## config.mk

```make
export PLATFORM = ihp-sg13g2
export DESIGN_NAME = fetch_unit_flat
export DESIGN_NICKNAME = d
export VERILOG_FILES = /design/src/rtl/fetch_if.sv /design/src/rtl/fetch_unit.sv /design/src/flat_wrapper.sv
export SDC_FILE = /design/constraint.sdc
export NUM_CORES = 1
export LEC_CHECK = 0
export CAP_MARGIN = 20
export CORE_MARGIN = 25
export CORE_UTILIZATION = 45
export CTS_CLUSTER_SIZE = 5
export DETAILED_ROUTE_END_ITERATION = 10
export DONT_BUFFER_PORTS = 1
export PLACE_DENSITY = 0.6
export SYNTH_ARGS = -nofsm -noshare
export SYNTH_HDL_FRONTEND = slang
export SYNTH_SLANG_ARGS = --single-unit
export TNS_END_PERCENT = 100
```

## constraint.sdc

```tcl
create_clock -name clk -period 1.8 [get_ports clk]
set_input_delay 0.18 -clock clk [delete_from_list [all_inputs] [get_ports clk]]
set_output_delay 0.18 -clock clk [all_outputs]
set_load 0.01 [all_outputs]
```

## src/rtl/fetch_if.sv

```systemverilog
// Fetch-unit bus bundle: ROM request/response, instruction handshake and redirect.
// The master side is the fetch unit; the slave side is its environment.
interface fetch_if;
  logic        rom_rd;
  logic [15:0] rom_addr;
  logic [7:0]  rom_data;
  logic        instr_valid;
  logic        instr_ready;
  logic [15:0] instr_word;
  logic        instr_len;
  logic [15:0] instr_pc;
  logic        jump;
  logic [15:0] jump_target;

  modport master (
    output rom_rd, rom_addr, instr_valid, instr_word, instr_len, instr_pc,
    input  rom_data, instr_ready, jump, jump_target
  );

  modport slave (
    input  rom_rd, rom_addr, instr_valid, instr_word, instr_len, instr_pc,
    output rom_data, instr_ready, jump, jump_target
  );
endinterface

```

## src/rtl/fetch_unit.sv

```systemverilog
// Byte-wide instruction prefetcher: one-cycle-latency ROM reads into a tagged
// circular queue, assembling 1- or 2-byte instructions (first byte bit7 = long).
module fetch_unit #(
  parameter int          FIFO_DEPTH = 4,
  parameter logic [15:0] RESET_PC   = 16'h0000
) (
  input  logic   clk,
  input  logic   rst_n,
  fetch_if.master bus
);
  localparam int AW = $clog2(FIFO_DEPTH);
  localparam int CW = AW + 1;
  localparam logic [CW:0] DEPTH_L = (CW+1)'(FIFO_DEPTH);

  logic [15:0]   fp_reg;
  logic [AW-1:0] rd_ptr_reg, wr_ptr_reg;
  logic [CW-1:0] count_reg;
  logic          inflight_reg;
  logic [15:0]   inflight_addr_reg;

  logic [7:0]  data_mem [FIFO_DEPTH];
  logic [15:0] tag_mem  [FIFO_DEPTH];

  logic [7:0]    head_byte;
  logic [AW-1:0] next_ptr;
  logic          head_long;
  logic          xfer;
  logic          push;
  logic [CW-1:0] pop_n;
  logic [CW:0]   level;

  assign head_byte = data_mem[rd_ptr_reg];
  assign next_ptr  = rd_ptr_reg + AW'(1);
  assign head_long = head_byte[7];

  assign bus.instr_valid = !bus.jump &&
                           (head_long ? (count_reg >= CW'(2)) : (count_reg >= CW'(1)));
  assign bus.instr_word  = {head_byte, head_long ? data_mem[next_ptr] : 8'h00};
  assign bus.instr_len   = head_long;
  assign bus.instr_pc    = tag_mem[rd_ptr_reg];

  assign xfer  = bus.instr_valid && bus.instr_ready;
  assign pop_n = xfer ? (head_long ? CW'(2) : CW'(1)) : CW'(0);

  // Credit check counts the byte still in flight and frees what pops this cycle.
  assign level = {1'b0, count_reg} + (CW+1)'(inflight_reg) - {1'b0, pop_n};

  // rst_n gating keeps the request line quiet while reset is held.
  assign bus.rom_rd   = rst_n && !bus.jump && (level < DEPTH_L);
  assign bus.rom_addr = fp_reg;

  // A redirect in the return cycle drops the arriving byte.
  assign push = inflight_reg && !bus.jump;

  always_ff @(posedge clk or negedge rst_n) begin
    if (!rst_n) begin
      fp_reg            <= RESET_PC;
      rd_ptr_reg        <= '0;
      wr_ptr_reg        <= '0;
      count_reg         <= '0;
      inflight_reg      <= 1'b0;
      inflight_addr_reg <= RESET_PC;
    end else if (bus.jump) begin
      fp_reg       <= bus.jump_target;
      rd_ptr_reg   <= '0;
      wr_ptr_reg   <= '0;
      count_reg    <= '0;
      inflight_reg <= 1'b0;
    end else begin
      if (bus.rom_rd) fp_reg <= fp_reg + 16'd1;
      inflight_reg      <= bus.rom_rd;
      inflight_addr_reg <= fp_reg;
      if (push) wr_ptr_reg <= wr_ptr_reg + AW'(1);
      rd_ptr_reg <= rd_ptr_reg + pop_n[AW-1:0];
      count_reg  <= count_reg + CW'(push) - pop_n;
    end
  end

  always_ff @(posedge clk) begin
    if (push) begin
      data_mem[wr_ptr_reg] <= bus.rom_data;
      tag_mem[wr_ptr_reg]  <= inflight_addr_reg;
    end
  end
endmodule

```

## src/flat_wrapper.sv

```systemverilog
// flat-port wrapper written by rule: the top's interface ports become plain ports
module fetch_unit_flat 
#(
  parameter int          FIFO_DEPTH = 4,
  parameter logic [15:0] RESET_PC   = 16'h0000
)
  (clk, rst_n, bus_rom_rd, bus_rom_addr, bus_instr_valid, bus_instr_word, bus_instr_len, bus_instr_pc, bus_rom_data, bus_instr_ready, bus_jump, bus_jump_target);
  fetch_if bus_i ();
  input  logic clk;
  input  logic rst_n;
  output wire logic [$bits(bus_i.rom_rd)-1:0] bus_rom_rd;
  output wire logic [$bits(bus_i.rom_addr)-1:0] bus_rom_addr;
  output wire logic [$bits(bus_i.instr_valid)-1:0] bus_instr_valid;
  output wire logic [$bits(bus_i.instr_word)-1:0] bus_instr_word;
  output wire logic [$bits(bus_i.instr_len)-1:0] bus_instr_len;
  output wire logic [$bits(bus_i.instr_pc)-1:0] bus_instr_pc;
  input wire logic [$bits(bus_i.rom_data)-1:0] bus_rom_data;
  input wire logic [$bits(bus_i.instr_ready)-1:0] bus_instr_ready;
  input wire logic [$bits(bus_i.jump)-1:0] bus_jump;
  input wire logic [$bits(bus_i.jump_target)-1:0] bus_jump_target;
  assign bus_rom_rd = bus_i.rom_rd;
  assign bus_rom_addr = bus_i.rom_addr;
  assign bus_instr_valid = bus_i.instr_valid;
  assign bus_instr_word = bus_i.instr_word;
  assign bus_instr_len = bus_i.instr_len;
  assign bus_instr_pc = bus_i.instr_pc;
  assign bus_i.rom_data = bus_rom_data;
  assign bus_i.instr_ready = bus_instr_ready;
  assign bus_i.jump = bus_jump;
  assign bus_i.jump_target = bus_jump_target;
  fetch_unit #(.FIFO_DEPTH(FIFO_DEPTH), .RESET_PC(RESET_PC)) u_core (.clk(clk), .rst_n(rst_n), .bus(bus_i));
endmodule
```

# Word level (Yosys, flattened, before mapping)
# Memories as Yosys holds them, arrays and structs flattened.
# Cells that the tools add are included.
[totals]
out_inout_bits = 51
reg_bits = 40
elab_cells = 40
ramBits = 96
memories = 2
[op_classes]
n_reduce_logical = 8
muxes = 13
n_addsub = 8
order_cmp = 3
[mem_list]
columns = ["name", "words", "word_bits", "read_ports", "rd_ports_with_merged_regs", "write_ports", "line_no", "rtl"]
rows = [
  ["u_core.tag_mem", 4, 16, 1, 0, 1, "fetch_unit.sv:22", "logic [15:0] tag_mem [FIFO_DEPTH];"],
  ["u_core.data_mem", 4, 8, 2, 0, 1, "fetch_unit.sv:21", "logic [7:0] data_mem [FIFO_DEPTH];"],
]
[ops]
columns = ["cell", "n"]
rows = [
  ["$mux W16", 2],
  ["$add A16 B1 Y16 const B", 1],
  ["$mux W2", 4],
  ["$mux W8", 1],
  ["$mux W3", 2],
  ["$logic_and A1 B1 Y1", 5],
  ["$add A2 B1 Y2 const B", 2],
  ["$add A3 B1 Y4", 1],
  ["$lt A4 B3 Y1 const B", 1],
  ["$mux W1", 4],
  ["$reduce_bool A2 Y1", 2],
  ["$sub A4 B3 Y4", 1],
  ["$add A3 B1 Y3", 1],
  ["$ge A3 B1 Y1 const B", 1],
  ["$ge A3 B2 Y1 const B", 1],
  ["$sub A3 B3 Y3", 1],
  ["$add A2 B2 Y2", 1],
  ["$logic_not A1 Y1", 1],
]

# Logic depth before layout (Yosys ltp)
# Gate-level depths: netlist of the first run.
[depth]
depth_word = 10
ltp_mapped = 10
mapped_depth_nobuf = 6

# Worst setup path before layout of the first run
# OpenSTA, ideal clock, no wires.
[synth_path]
path_kind = "reg2reg"
start = "reg u_core.rd_ptr_reg[0]"
end = "reg u_core.fp_reg[5] (netlist: u_core.bus.rom_addr[5])"
path_stages_with_launch = 8
required_ns = 1.681
n_path_buf = 1
setup_slack_ns = 0.377
t_arrival_ns = 1.305
cell_sequence = "dfrbpq_1 > buf_8 > mux4_1 > o21ai_1 > a21oi_2 > nor3_1 > mux2_1 > a21o_1"
[synth_via]
elab_chain_len = 9
[synth_rtl]
columns = ["element", "line_no", "rtl"]
rows = [
  ["start, declared", "fetch_unit.sv:16", "logic [AW-1:0] rd_ptr_reg, wr_ptr_reg;"],
  ["start signal, assigned", "fetch_unit.sv:74", "rd_ptr_reg <= rd_ptr_reg + pop_n[AW-1:0];"],
  ["$mem_v2 Z4 W8 (*)", "n/a", ""],
  ["$mux W1", "fetch_unit.sv:37", "(head_long ? (count_reg >= CW'(2)) : (count_reg >= CW'(1)));"],
  ["$logic_and A1 B1 Y1", "fetch_unit.sv:36", "assign bus.instr_valid = !bus.jump &&"],
  ["$logic_and A1 B1 Y1", "fetch_unit.sv:42", "assign xfer = bus.instr_valid && bus.instr_ready;"],
  ["$mux W3 (*)", "fetch_unit.sv:43", "assign pop_n = xfer ? (head_long ? CW'(2) : CW'(1)) : CW'(0);"],
  ["$sub A4 B3 Y4 (*)", "fetch_unit.sv:46", "assign level = {1'b0, count_reg} + (CW+1)'(inflight_reg) - {1'b0, pop_n};"],
  ["$lt A4 B3 Y1 (*)", "fetch_unit.sv:49", "assign bus.rom_rd = rst_n && !bus.jump && (level < DEPTH_L);"],
  ["$logic_and A1 B1 Y1 (*)", "fetch_unit.sv:49", ""],
  ["$reduce_bool A2 Y1 (no line) (*)", "n/a", ""],
  ["end signal, assigned", "fetch_unit.sv:64", "fp_reg <= bus.jump_target;"],
  ["end signal, assigned", "fetch_unit.sv:70", "if (bus.rom_rd) fp_reg <= fp_reg + 16'd1;"],
  ["end, declared", "fetch_unit.sv:15", "logic [15:0] fp_reg;"],
]
# Mark *: on every way between the ends. The rest lies on a longest branch, timed or not.
# A chain may end at the register's enable or synchronous reset.

# Worst setup path after layout of the first run
[layout_path]
start = "reg u_core.rd_ptr_reg[0]"
end = "out bus_rom_rd"
[layout_via]
elab_chain_len = 8
[layout_rtl]
columns = ["element", "line_no", "rtl"]
rows = [
  ["$mem_v2 Z4 W8 (*)", "n/a", ""],
  ["$mux W1", "fetch_unit.sv:37", ""],
  ["$logic_and A1 B1 Y1", "fetch_unit.sv:36", ""],
  ["$logic_and A1 B1 Y1", "fetch_unit.sv:42", ""],
  ["$mux W3 (*)", "fetch_unit.sv:43", ""],
  ["$sub A4 B3 Y4 (*)", "fetch_unit.sv:46", ""],
  ["$lt A4 B3 Y1 (*)", "fetch_unit.sv:49", ""],
  ["$logic_and A1 B1 Y1 (*)", "fetch_unit.sv:49", ""],
  ["end, declared", "flat_wrapper.sv:11", "output wire logic [$bits(bus_i.rom_rd)-1:0] bus_rom_rd;"],
]
# Marked as above.

==> summary.md, run 1 <==
| Metric | Value |
|---|---|
| Status | finished, violations left |
| Failing checks | hold timing, fanout limit |
| Tcrit/Tclk final | 96.1% |
| Final WL | 22.3 mm |
| # Max-Cap Violations | 0 |
| RSZ-0062 raised after global routing | yes |
| Vias | 4272 |
| Root buf cell | buf_8 |
| CP Data Required Time | 1.62 ns |
| Worst VDD drop | 3.36 mV |
| Mapped Cells | 485 |
| Total global-route track usage | 6.67% |
| Post-layout nets | 733 |
| FF-to-FF Start | u_core.rd_ptr_reg[0]$_DFF_PN0_ |
| Clock buffer count from CTS | 49 |
| Final Skew | 0.00573 ns |
| Count leader, synth | dfrbpq_1 |
| CP arrival | 1.55 ns |
| Crit path launch type | flop |
| I/O Buffers | 0 |
| Antenna violations before repair | 0 |
| Sequential share of the synthesized area | 56.8% |
| Fillers | 1265 |
| Multi-input logic area | 4720 um2 |
| Syn avg cell area | 24.2 um2 |
| Synth Register Bits | 136 |
| Hold slack | -0.00391 ns |
| Clk buf depth | 3 |
| Slew Viols, Final | 0 |
| Max-fanout violation count | 1 |
| Clock-pin slew on the worst setup and hold paths | 0.03 ns |
| Layout area overhead | 27.1% |
| Top post-synthesis cells by count | dfrbpq_1, mux2_1, buf_1 |
| Worst setup path startpoint | u_core.rd_ptr_reg[0]$_DFF_PN0_ |
| Dpl hpwl | 15.1 mm |
| First-pass GRT wire length | 33.8 mm |
| Number of diodes | 0 |
| Finished Layout Cells | 711 |
| Routability Congestion | 0.527 |
| DR WL/cell | 31.3 um |
| CTS sink cnt | 136 |
| Tapcells | 0 |
| Number of library cell types mapped by synthesis | 32 |
| Biggest regs | u_core.tag_mem x64, u_core.data_mem x32 |
| Die H | 211 um |
| Static Leak | 0.775 uW |
| Storage element area | 6670 um2 |
| Critical path type | flop to output port |
| Setup crit end kind | output port |
| Maximum number of pins on one net before global-route repair | 41 |
| Period minus WS final | 1.73 ns |
| Largest Register | u_core.tag_mem |
| Cell taking the most area after synthesis | dfrbpq_1 |
| Hold path startpoint | bus_jump |
| Post-Syn Area | 11700 um2 |
| Die W | 211 um |
| Fraction of layout instances using a drive strength above 1 | 9.56% |
| Die area | 44700 um2 |
| Ports | 79 |
| DRT Pass-1 Iters | 4 |
| Primary FF master, synth | dfrbpq_1 |
| Final Setup Violations | 0 |
| CP Max Fanout | 5 |
| Vias per cell | 6.01 |
| Slew headroom | 78.3% |
| Vias in the first global route | 4667 |
| Placed cells | 581 |
| Largest cells by area after synthesis | dfrbpq_1, mux2_1, mux4_1, buf_1, nand2_1 |
| Slew of the pin with the lowest slew margin | 0.543 ns |
| Worst hold path type | input pin to flop |
| Area share of the largest cell type after synthesis | 56.8% |
| H-Tree Depth | 5 |
| Skew-Pair Late Insertion Delay | 0.37 ns |
| Remaining Overflow, GRT | 0 |
| Setup WS post-layout | 0.0706 ns |
| PD cells | 645 nW/um2 |
| Max reg flops | 64 |
| Drc violations | 0 |
| Row Count | 42 |
| Synth warn | 1 |
| Final hold vios | 1 |
| Routed Antenna Nets | 0 |
| Starting density of the core | 46.0% |
| Initial DRC Count | 138 |
| Core Region | 25500 um2 |
| DP Worst Slack | 0.194 ns |
| CTS tree | done |
| Highest Clock Rate | 578 MHz |
| Total Power | 9620 uW |
==> logic make-up after synthesis <==
| logic type | Yosys count | synth area share [%] |
|---|---|---|
| flops | 136 | 56.8 |
| mux | 135 | 26.2 |
| simple gates | 114 | 8.89 |
| buf+inv | 47 | 3.05 |
| compound gates | 41 | 3.69 |
| xor+xnor | 11 | 1.36 |
| other cells | 1 | 0.0619 |
==> per-layer routing <==
metal	track usage [%]	routed length, um	vias to the layer above
Metal5	0	0	-
Metal4	0	104	0
Metal3	11.1	10300	31
Metal2	16.1	11900	1984
Metal1	-	-	2257
==> cell usage in the layout (no fill, tap or decap), drive strengths merged, types with 6 or more instances in the layout <==
master,instances
a21o,10
a22oi,8
and2,9
buf,119
dfrbpq,136
dlygate4sd3,41
inv,18
mux2,104
mux4,31
nand2,30
nand2b,6
nand3,10
nor2,14
nor2b,11
nor3,8
nor4,6
o21ai,18
tiehi,96
xnor2,10
==> power breakdown <==
group          switching, uW  internal [uW]
clock                   1090           2640
combinational            359            518
sequential               260           4750
total                   1710           7910
==> stage by stage <==
step,util (%),instance area (um2),TNS (ns)
after floorplan,-,12400,0
after global placement,48.6,12400,0
after detailed placement,48.6,12400,0
after CTS,57.7,14700,0
after global routing,58.4,14900,-0.0475
final,58.4,14900,0
==> worst max-delay path, stage by stage (launching register included) <==
cell      delay (ns)
dfrbpq_2        0.21
mux4_1          0.32
o21ai_1         0.17
buf_1           0.12
a21oi_2         0.08
buf_8           0.09
nor3_2          0.08
buf_2           0.11
==> final timing paths <==
check                                                               end  slack (ns)  cells past startpoint
worst max register to register       u_core.bus.rom_addr[5]$_DFFE_PN0P_        0.09                      8
worst min register to register          u_core.tag_mem[3][12]$_DFFE_PP_        0.31                      1
worst min-delay path                 u_core.bus.rom_addr[7]$_DFFE_PN0P_      -0.004                      2
worst max-delay path                                         bus_rom_rd        0.07                      7
min in group asynchronous       u_core.inflight_addr_reg[7]$_DFFE_PN0N_        0.50                      2
max in group asynchronous       u_core.inflight_addr_reg[0]$_DFFE_PN0N_        0.71                      4
==> cell type report <==
class	instances	share of cell area, %
clock inverter	8	0.292
inverter	10	0.365
timing repair buffer	111	8.23
tie	96	4.67
sequential	136	44.7
multi-input combinational	301	31.6
clock buffer	49	10.1
==> timing repair <==
action	CTS	global route
setup buffers	11	10
gates cloned	0	0
hold endpoints to repair	112	0
pin swaps	1	4
gates resized for setup	5	8
hold buffers	41	0
endpoints found under the setup margin	8	12
Power figures use the tool's default switching activity.
==> run 2: changes to the inputs <==
Settings changed: PLACE_DENSITY 0.6 to 0.68, SKIP_CTS_REPAIR_TIMING from default to 1.
==> run 2 against run 1 <==
Effect of this change:
- critical endpoint unchanged
- largest power group unchanged
- sequential power hardly changed
- critical path type unchanged
- the run still ends with hold timing, fanout limit unresolved
- maximum frequency is 3.8% higher
- sequential share of layout area is 1.1 points higher
- total power is 0.41% lower
==> summary.md, run 2 (synthesis results as in run 1) <==
| Metric | Value |
|---|---|
| Skew-Pair Late Insertion Delay | 0.37 ns (about the same) |
| Critical path type | flop to output port |
| Most common cell after layout, fill and taps aside | dfrbpq_1 |
| Switching Fraction | 17.6% (-0.20 points) |
| Top delay family on crit path | buffers and inverters |
| Clock-pin slew on the worst setup and hold paths | 0.02 ns (about the same) |
| Highest Clock Rate | 600 MHz (+3.8%) |
| Max-fanout violation count | 4 (+3) |
| Slew of the pin with the lowest slew margin | 0.512 ns (-0.0311 ns) |
| CP arrival | 1.49 ns (-0.06 ns) |
| Proportion of power drawn by the clock network | 38.9% (about the same) |
| Crit path launch type | flop |
| Drc violations | 0 (unchanged) |
| Most frequent cells in the layout | dfrbpq_1, mux2_1, tiehi, buf_8, dlygate4sd3_1 |
| Starting density of the core | 46.0% (unchanged) |
| Biggest regs | u_core.tag_mem x64, u_core.data_mem x32 |
| Layout area overhead | 24.0% |
| Status | finished, violations left |
| Routability Congestion | 0.515 (-2.3%) |
| CTS sink cnt | 136 (unchanged) |
| Final WL | 21.1 mm (-5.3%) |
| Period minus WS final | 1.67 ns (-0.0632 ns) |
| Fillers | 1285 (+1.6%) |
| Hold slack | -0.0294 ns (-0.0255 ns) |
| Final hold vios | 7 (+6) |
| Largest Register | u_core.tag_mem |
| CP Max Fanout | 8 (+3) |
| Antenna violations before repair | 0 (unchanged) |
| Initial DRC Count | 152 (+10%) |
| Worst VDD drop | 4.59 mV (+36%) |
| P_sw | 1680 uW (-1.5%) |
| Worst-path cell chain | mux4_1, buf_2, or2_1, nand4_1, buf_4, nor3_2, buf_2 |
| Placed cells | 580 (-0.17%) |
| Setup crit end kind | output port |
| Maximum number of pins on one net before global-route repair | 73 (+78%) |
| Failing checks | hold timing, fanout limit |
| Worst hold path type | input pin to flop |
| Number of diodes | 0 (unchanged) |
| Clock buffer count from CTS | 49 (unchanged) |
| CTS tree | done |
| Sequential share of power | 52.2% (about the same) |
| I/O Buffers | 0 (unchanged) |
| RSZ-0062 raised after global routing | no |
| Core Region | 25500 um2 (unchanged) |
| Final Setup Violations | 0 (unchanged) |
| Die H | 211 um (unchanged) |
| Worst path max stage delay | 0.24 ns (-0.08 ns) |
| PD cells | 658 nW/um2 (+2.0%) |
| Tapcells | 0 (unchanged) |
| Total global-route track usage | 6.22% (-0.45 points) |
| Buf+Inv Stages, Crit Path | 3 (unchanged) |
| Root buf cell | buf_8 |
| Static Leak | 0.793 uW (+2.3%) |
| Cell mode on critical path | buf_2 |
| Slew headroom | 79.6% (+1.2 points) |
| Routed Antenna Nets | 0 (unchanged) |
| Vias | 4117 (-3.6%) |
| H-Tree Depth | 5 (unchanged) |
| Fraction of layout instances using a drive strength above 1 | 9.82% (+0.26 points) |
| DRT Pass-1 Iters | 4 (unchanged) |
| Tcrit/Tclk final | 92.6% (-3.5 points) |
| Post-layout nets | 694 (-5.3%) |
| Worst path slowest cell | dfrbpq_1 |
| Setup WS post-layout | 0.134 ns (+0.0632 ns) |
| Max reg flops | 64 (unchanged) |
| Die W | 211 um (unchanged) |
| P_int | 7890 uW (-0.17%) |
| Row Count | 42 (unchanged) |
| First-pass GRT wire length | 31.6 mm (-6.6%) |
| Dpl hpwl | 14.7 mm (-2.6%) |
| Final Skew | 0.00920 ns (+0.00347 ns) |
| Ports | 79 (unchanged) |
| Remaining Overflow, GRT | 0 (unchanged) |
| CP Data Required Time | 1.62 ns (about the same) |
| Die area | 44700 um2 (unchanged) |
| Vias in the first global route | 4299 (-7.9%) |
| DR WL/cell | 31.4 um (+0.15%) |
| Vias per cell | 6.13 (+2.0%) |
| Combinational power share | 8.9% (-0.2 points) |
| Clk buf depth | 3 (unchanged) |
| DP Worst Slack | 0.237 ns (+0.0426 ns) |
| # Max-Cap Violations | 0 (unchanged) |
| Finished Layout Cells | 672 (-5.5%) |
| Slew Viols, Final | 0 (unchanged) |
run 2: changes by cell type in the layout (fill, tap and decap cells not counted), sizes merged:
cell and change:
buf -30, dlygate4sd3 -9
run 2: worst reg2reg max path: stages, from the launching register on:
cell and delay (ns):
dfrbpq_1 0.20, mux4_1 0.26, buf_2 0.10, or3_1 0.15
a21oi_2 0.07, buf_2 0.12, nor2_1 0.06, xnor2_1 0.09
o21ai_1 0.10, dlygate4sd3_1 0.39
run 2: area by class of cell:
| class | instances | area, um2 | area share [%] |
|---|---|---|---|
| sequential | 136 | 6660 | 45.8 |
| multi-input combinational | 301 | 4710 | 32.4 |
| clock buffer | 49 | 1500 | 10.3 |
| timing repair buffer | 72 | 880 | 6.05 |
| tie | 96 | 697 | 4.79 |
| inverter | 10 | 54.4 | 0.374 |
| clock inverter | 8 | 43.5 | 0.299 |
run 2: metal layers:
metal	global-route usage (%)	up-vias	wire, um
Metal5	0	-	0
Metal3	10.2	25	9700
Metal1	-	2180	-
Metal2	15.2	1912	11300
Metal4	0	0	142
run 2: worst paths after layout:
check / slack [ns] / cells past startpoint / end / start
setup / recovery: 0.13 / 7 / bus_rom_rd / u_core.data_mem[0][7]$_DFFE_PP_
hold / removal: -0.03 / 2 / u_core.inflight_addr_reg[15]$_DFFE_PN0N_ / bus_jump
setup reg to reg: 0.15 / 9 / u_core.bus.rom_addr[0]$_DFFE_PN0P_ / u_core.rd_ptr_reg[0]$_DFF_PN0_
hold reg to reg: 0.31 / 1 / u_core.tag_mem[1][12]$_DFFE_PP_ / u_core.tag_mem[1][12]$_DFFE_PP_
max in group asynchronous: 1.74 / 1 / u_core.count_reg[2]$_DFF_PN0_ / rst_n
min in group asynchronous: 0.04 / 1 / u_core.bus.rom_addr[11]$_DFFE_PN0P_ / rst_n
run 2: power by group through the flow:
| stage | registers (uW) | logic (uW) | clock network, uW |
|---|---|---|---|
| 6_report | 5000 | 851 | 3730 |
| 5_1_grt | 5050 | 946 | 3940 |
| 4_1_cts | 5000 | 795 | 3780 |
| 3_5_place_dp | 5030 | 786 | 0 |
| 3_3_place_gp | 5010 | 776 | 0 |
| 2_1_floorplan | 4930 | 664 | 0 |
run 2: metrics by stage:
stage / util, % / total power [uW] / area [um2] / hold WS [ns] / TNS, ns
detailed placement: 48.6 / 5820 / 12400 / 0.286 / 0
CTS: 54.6 / 9570 / 13900 / -0.108 / -1.10
global placement: 48.6 / 5780 / 12400 / 0.281 / 0
finish: 57.0 / 9580 / 14600 / -0.0294 / 0
global route: 57.0 / 9930 / 14600 / 0.00309 / 0
floorplan: - / 5600 / 12400 / 0.277 / 0
==> run 3: changes to the inputs <==
Settings changed: CTS_BUF_LIST from default to sg13g2_buf_4 sg13g2_buf_8 sg13g2_buf_16, SETUP_SLACK_MARGIN from default to 0.5, TNS_END_PERCENT 100 to 50.
==> run 3 against run 2 <==
Effect of this change:
- the run still ends with hold timing, fanout limit unresolved
- die area unchanged
- sequential share of layout area decreased by 2.0 points
- utilization up 2.7 points
- setup slack gained 0.013 ns
- worst hold slack lost 0.014 ns
- count of clock-buffer cells in the layout is the same
- routed wire length rose by 6.6%
- largest power group unchanged
==> summary.md, run 3 (synthesis results as in run 1) <==
| Metric | Value |
|---|---|
| Remaining Overflow, GRT | 0 (unchanged) |
| H-Tree Depth | 5 (unchanged) |
| Starting density of the core | 46.0% (unchanged) |
| I/O Buffers | 0 (unchanged) |
| PD cells | 638 nW/um2 (-3.1%) |
| Post-layout nets | 729 (+5.0%) |
| First-pass GRT wire length | 32.1 mm (+1.5%) |
| Tcrit/Tclk final | 91.9% (-0.70 points) |
| Period minus WS final | 1.65 ns (-0.0126 ns) |
| Crit path launch type | flop |
| Slew headroom | 73.0% (-6.6 points) |
| Total global-route track usage | 6.38% (+0.16 points) |
| Maximum number of pins on one net before global-route repair | 73 (unchanged) |
| Number of diodes | 0 (unchanged) |
| Worst path max stage delay | 0.29 ns (+0.05 ns) |
| Dpl hpwl | 14.9 mm (+0.90%) |
| Biggest regs | u_core.tag_mem x64, u_core.data_mem x32 |
| Slew Viols, Final | 0 (unchanged) |
| Status | finished, violations left |
| Final Setup Violations | 0 (unchanged) |
| Worst hold path type | input pin to flop |
| Worst path slowest cell | mux4_1 |
| Final hold vios | 12 (+5) |
| Antenna violations before repair | 0 (unchanged) |
| Worst-path cell chain | mux4_1, o21ai_1, a21oi_2, buf_8, nor3_2, buf_2 |
| Clock-pin slew on the worst setup and hold paths | 0.02 ns (about the same) |
| Clock buffer count from CTS | 49 (unchanged) |
| Root buf cell | buf_8 |
| Largest Register | u_core.tag_mem |
| Die area | 44700 um2 (unchanged) |
| CTS tree | done |
| CP Max Fanout | 5 (-3) |
| Finished Core Util | 59.8% (+2.7 points) |
| Static Leak | 0.778 uW (-1.8%) |
| Worst VDD drop | 5.27 mV (+15%) |
| CTS sink cnt | 136 (unchanged) |
| RSZ-0062 raised after global routing | yes |
| Die H | 211 um (unchanged) |
| Final WL | 22.5 mm (+6.6%) |
| Finished Layout Cells | 707 (+5.2%) |
| CP arrival | 1.47 ns (-0.02 ns) |
| Die W | 211 um (unchanged) |
| Routability Congestion | 0.519 (+0.70%) |
| Worst reg2reg setup slack | 0.20 ns (+0.05 ns) |
| Setup WS post-layout | 0.146 ns (+0.0126 ns) |
| Cell area after layout | 15300 um2 (+4.8%) |
| Layout area overhead | 30.0% |
| Max reg flops | 64 (unchanged) |
| Ports | 79 (unchanged) |
| Post-placement cell area | 12400 um2 (about the same) |
| CP Data Required Time | 1.62 ns (about the same) |
| Drc violations | 0 (unchanged) |
| Final Skew | 0.00574 ns (-0.00346 ns) |
| Clk buf depth | 3 (unchanged) |
| DR WL/cell | 31.8 um (+1.3%) |
| Critical path type | flop to output port |
| Highest Clock Rate | 605 MHz (+0.76%) |
| Setup TNS | 0 ns (unchanged) |
| Buf+Inv Stages, Crit Path | 2 (-1) |
| Most common cell after layout, fill and taps aside | dfrbpq_1 |
| Vias per cell | 6.12 (-0.10%) |
| Setup crit end kind | output port |
| Failing checks | hold timing, fanout limit |
| Vias in the first global route | 4393 (+2.2%) |
| Fillers | 1190 (-7.4%) |
| Vias | 4327 (+5.1%) |
| Most frequent cells in the layout | dfrbpq_1, mux2_1, tiehi, dlygate4sd3_1, buf_8 |
| Placed cells | 578 (-0.34%) |
| Slew of the pin with the lowest slew margin | 0.678 ns (+0.166 ns) |
| Row Count | 42 (unchanged) |
| Hold slack | -0.0434 ns (-0.0139 ns) |
| Core Region | 25500 um2 (unchanged) |
| DP Worst Slack | 0.225 ns (-0.0119 ns) |
| Routed Antenna Nets | 0 (unchanged) |
| DRT Pass-1 Iters | 4 (unchanged) |
| Fraction of layout instances using a drive strength above 1 | 14.1% (+4.3 points) |
| Top delay family on crit path | compound AO/OA/AOI/OAI gates |
| Initial DRC Count | 287 (+89%) |
| Skew-Pair Late Insertion Delay | 0.37 ns (about the same) |
| Tapcells | 0 (unchanged) |
| # Max-Cap Violations | 0 (unchanged) |
| Max-fanout violation count | 3 (-1) |
-- run 3: metal layers --
layer	vias up	routed length (um)	share of wire, %	track usage, %
Metal3	82	10100	45	10.4
Metal4	0	437	1.9	0
Metal5	-	0	0	0
Metal2	1999	11900	53	15.6
Metal1	2246	-	-	-
-- run 3: final timing paths --
path,startpoint,to,cells past startpoint
max,u_core.rd_ptr_reg[0]$_DFF_PN0_,bus_rom_rd,6
min,bus_jump,u_core.inflight_reg$_DFF_PN0_,2
max reg2reg,u_core.rd_ptr_reg[0]$_DFF_PN0_,u_core.bus.rom_addr[3]$_DFFE_PN0P_,9
min reg2reg,u_core.tag_mem[2][5]$_DFFE_PP_,u_core.tag_mem[2][5]$_DFFE_PP_,1
max in group asynchronous,rst_n,u_core.rd_ptr_reg[1]$_DFF_PN0_,2
min in group asynchronous,rst_n,u_core.bus.rom_addr[5]$_DFFE_PN0P_,2
-- run 3: power breakdown --
part / total (uW) / switching (uW) / internal [uW]
clock network: 3760 / 1120 / 2640
logic: 956 / 368 / 589
registers: 5010 / 263 / 4750
-- run 3: through the flow --
| step | hold WS, ns | power, uW |
|---|---|---|
| 2_1_floorplan | 0.277 | 5600 |
| 3_3_place_gp | 0.285 | 5790 |
| 3_5_place_dp | 0.286 | 5830 |
| 4_1_cts | -0.108 | 9600 |
| 5_1_grt | -0.0154 | 10100 |
| 6_report | -0.0434 | 9730 |
-- run 3: cell type report --
| type | count | area [um2] | area share, % |
|---|---|---|---|
| Clock buffer | 49 | 1500 | 9.86 |
| Inverter | 10 | 54.4 | 0.357 |
| Tie cell | 96 | 697 | 4.57 |
| Timing Repair Buffer | 107 | 1500 | 9.81 |
| Sequential cell | 136 | 6670 | 43.7 |
| Multi-Input combinational cell | 301 | 4790 | 31.4 |
| Clock inverter | 8 | 43.5 | 0.285 |
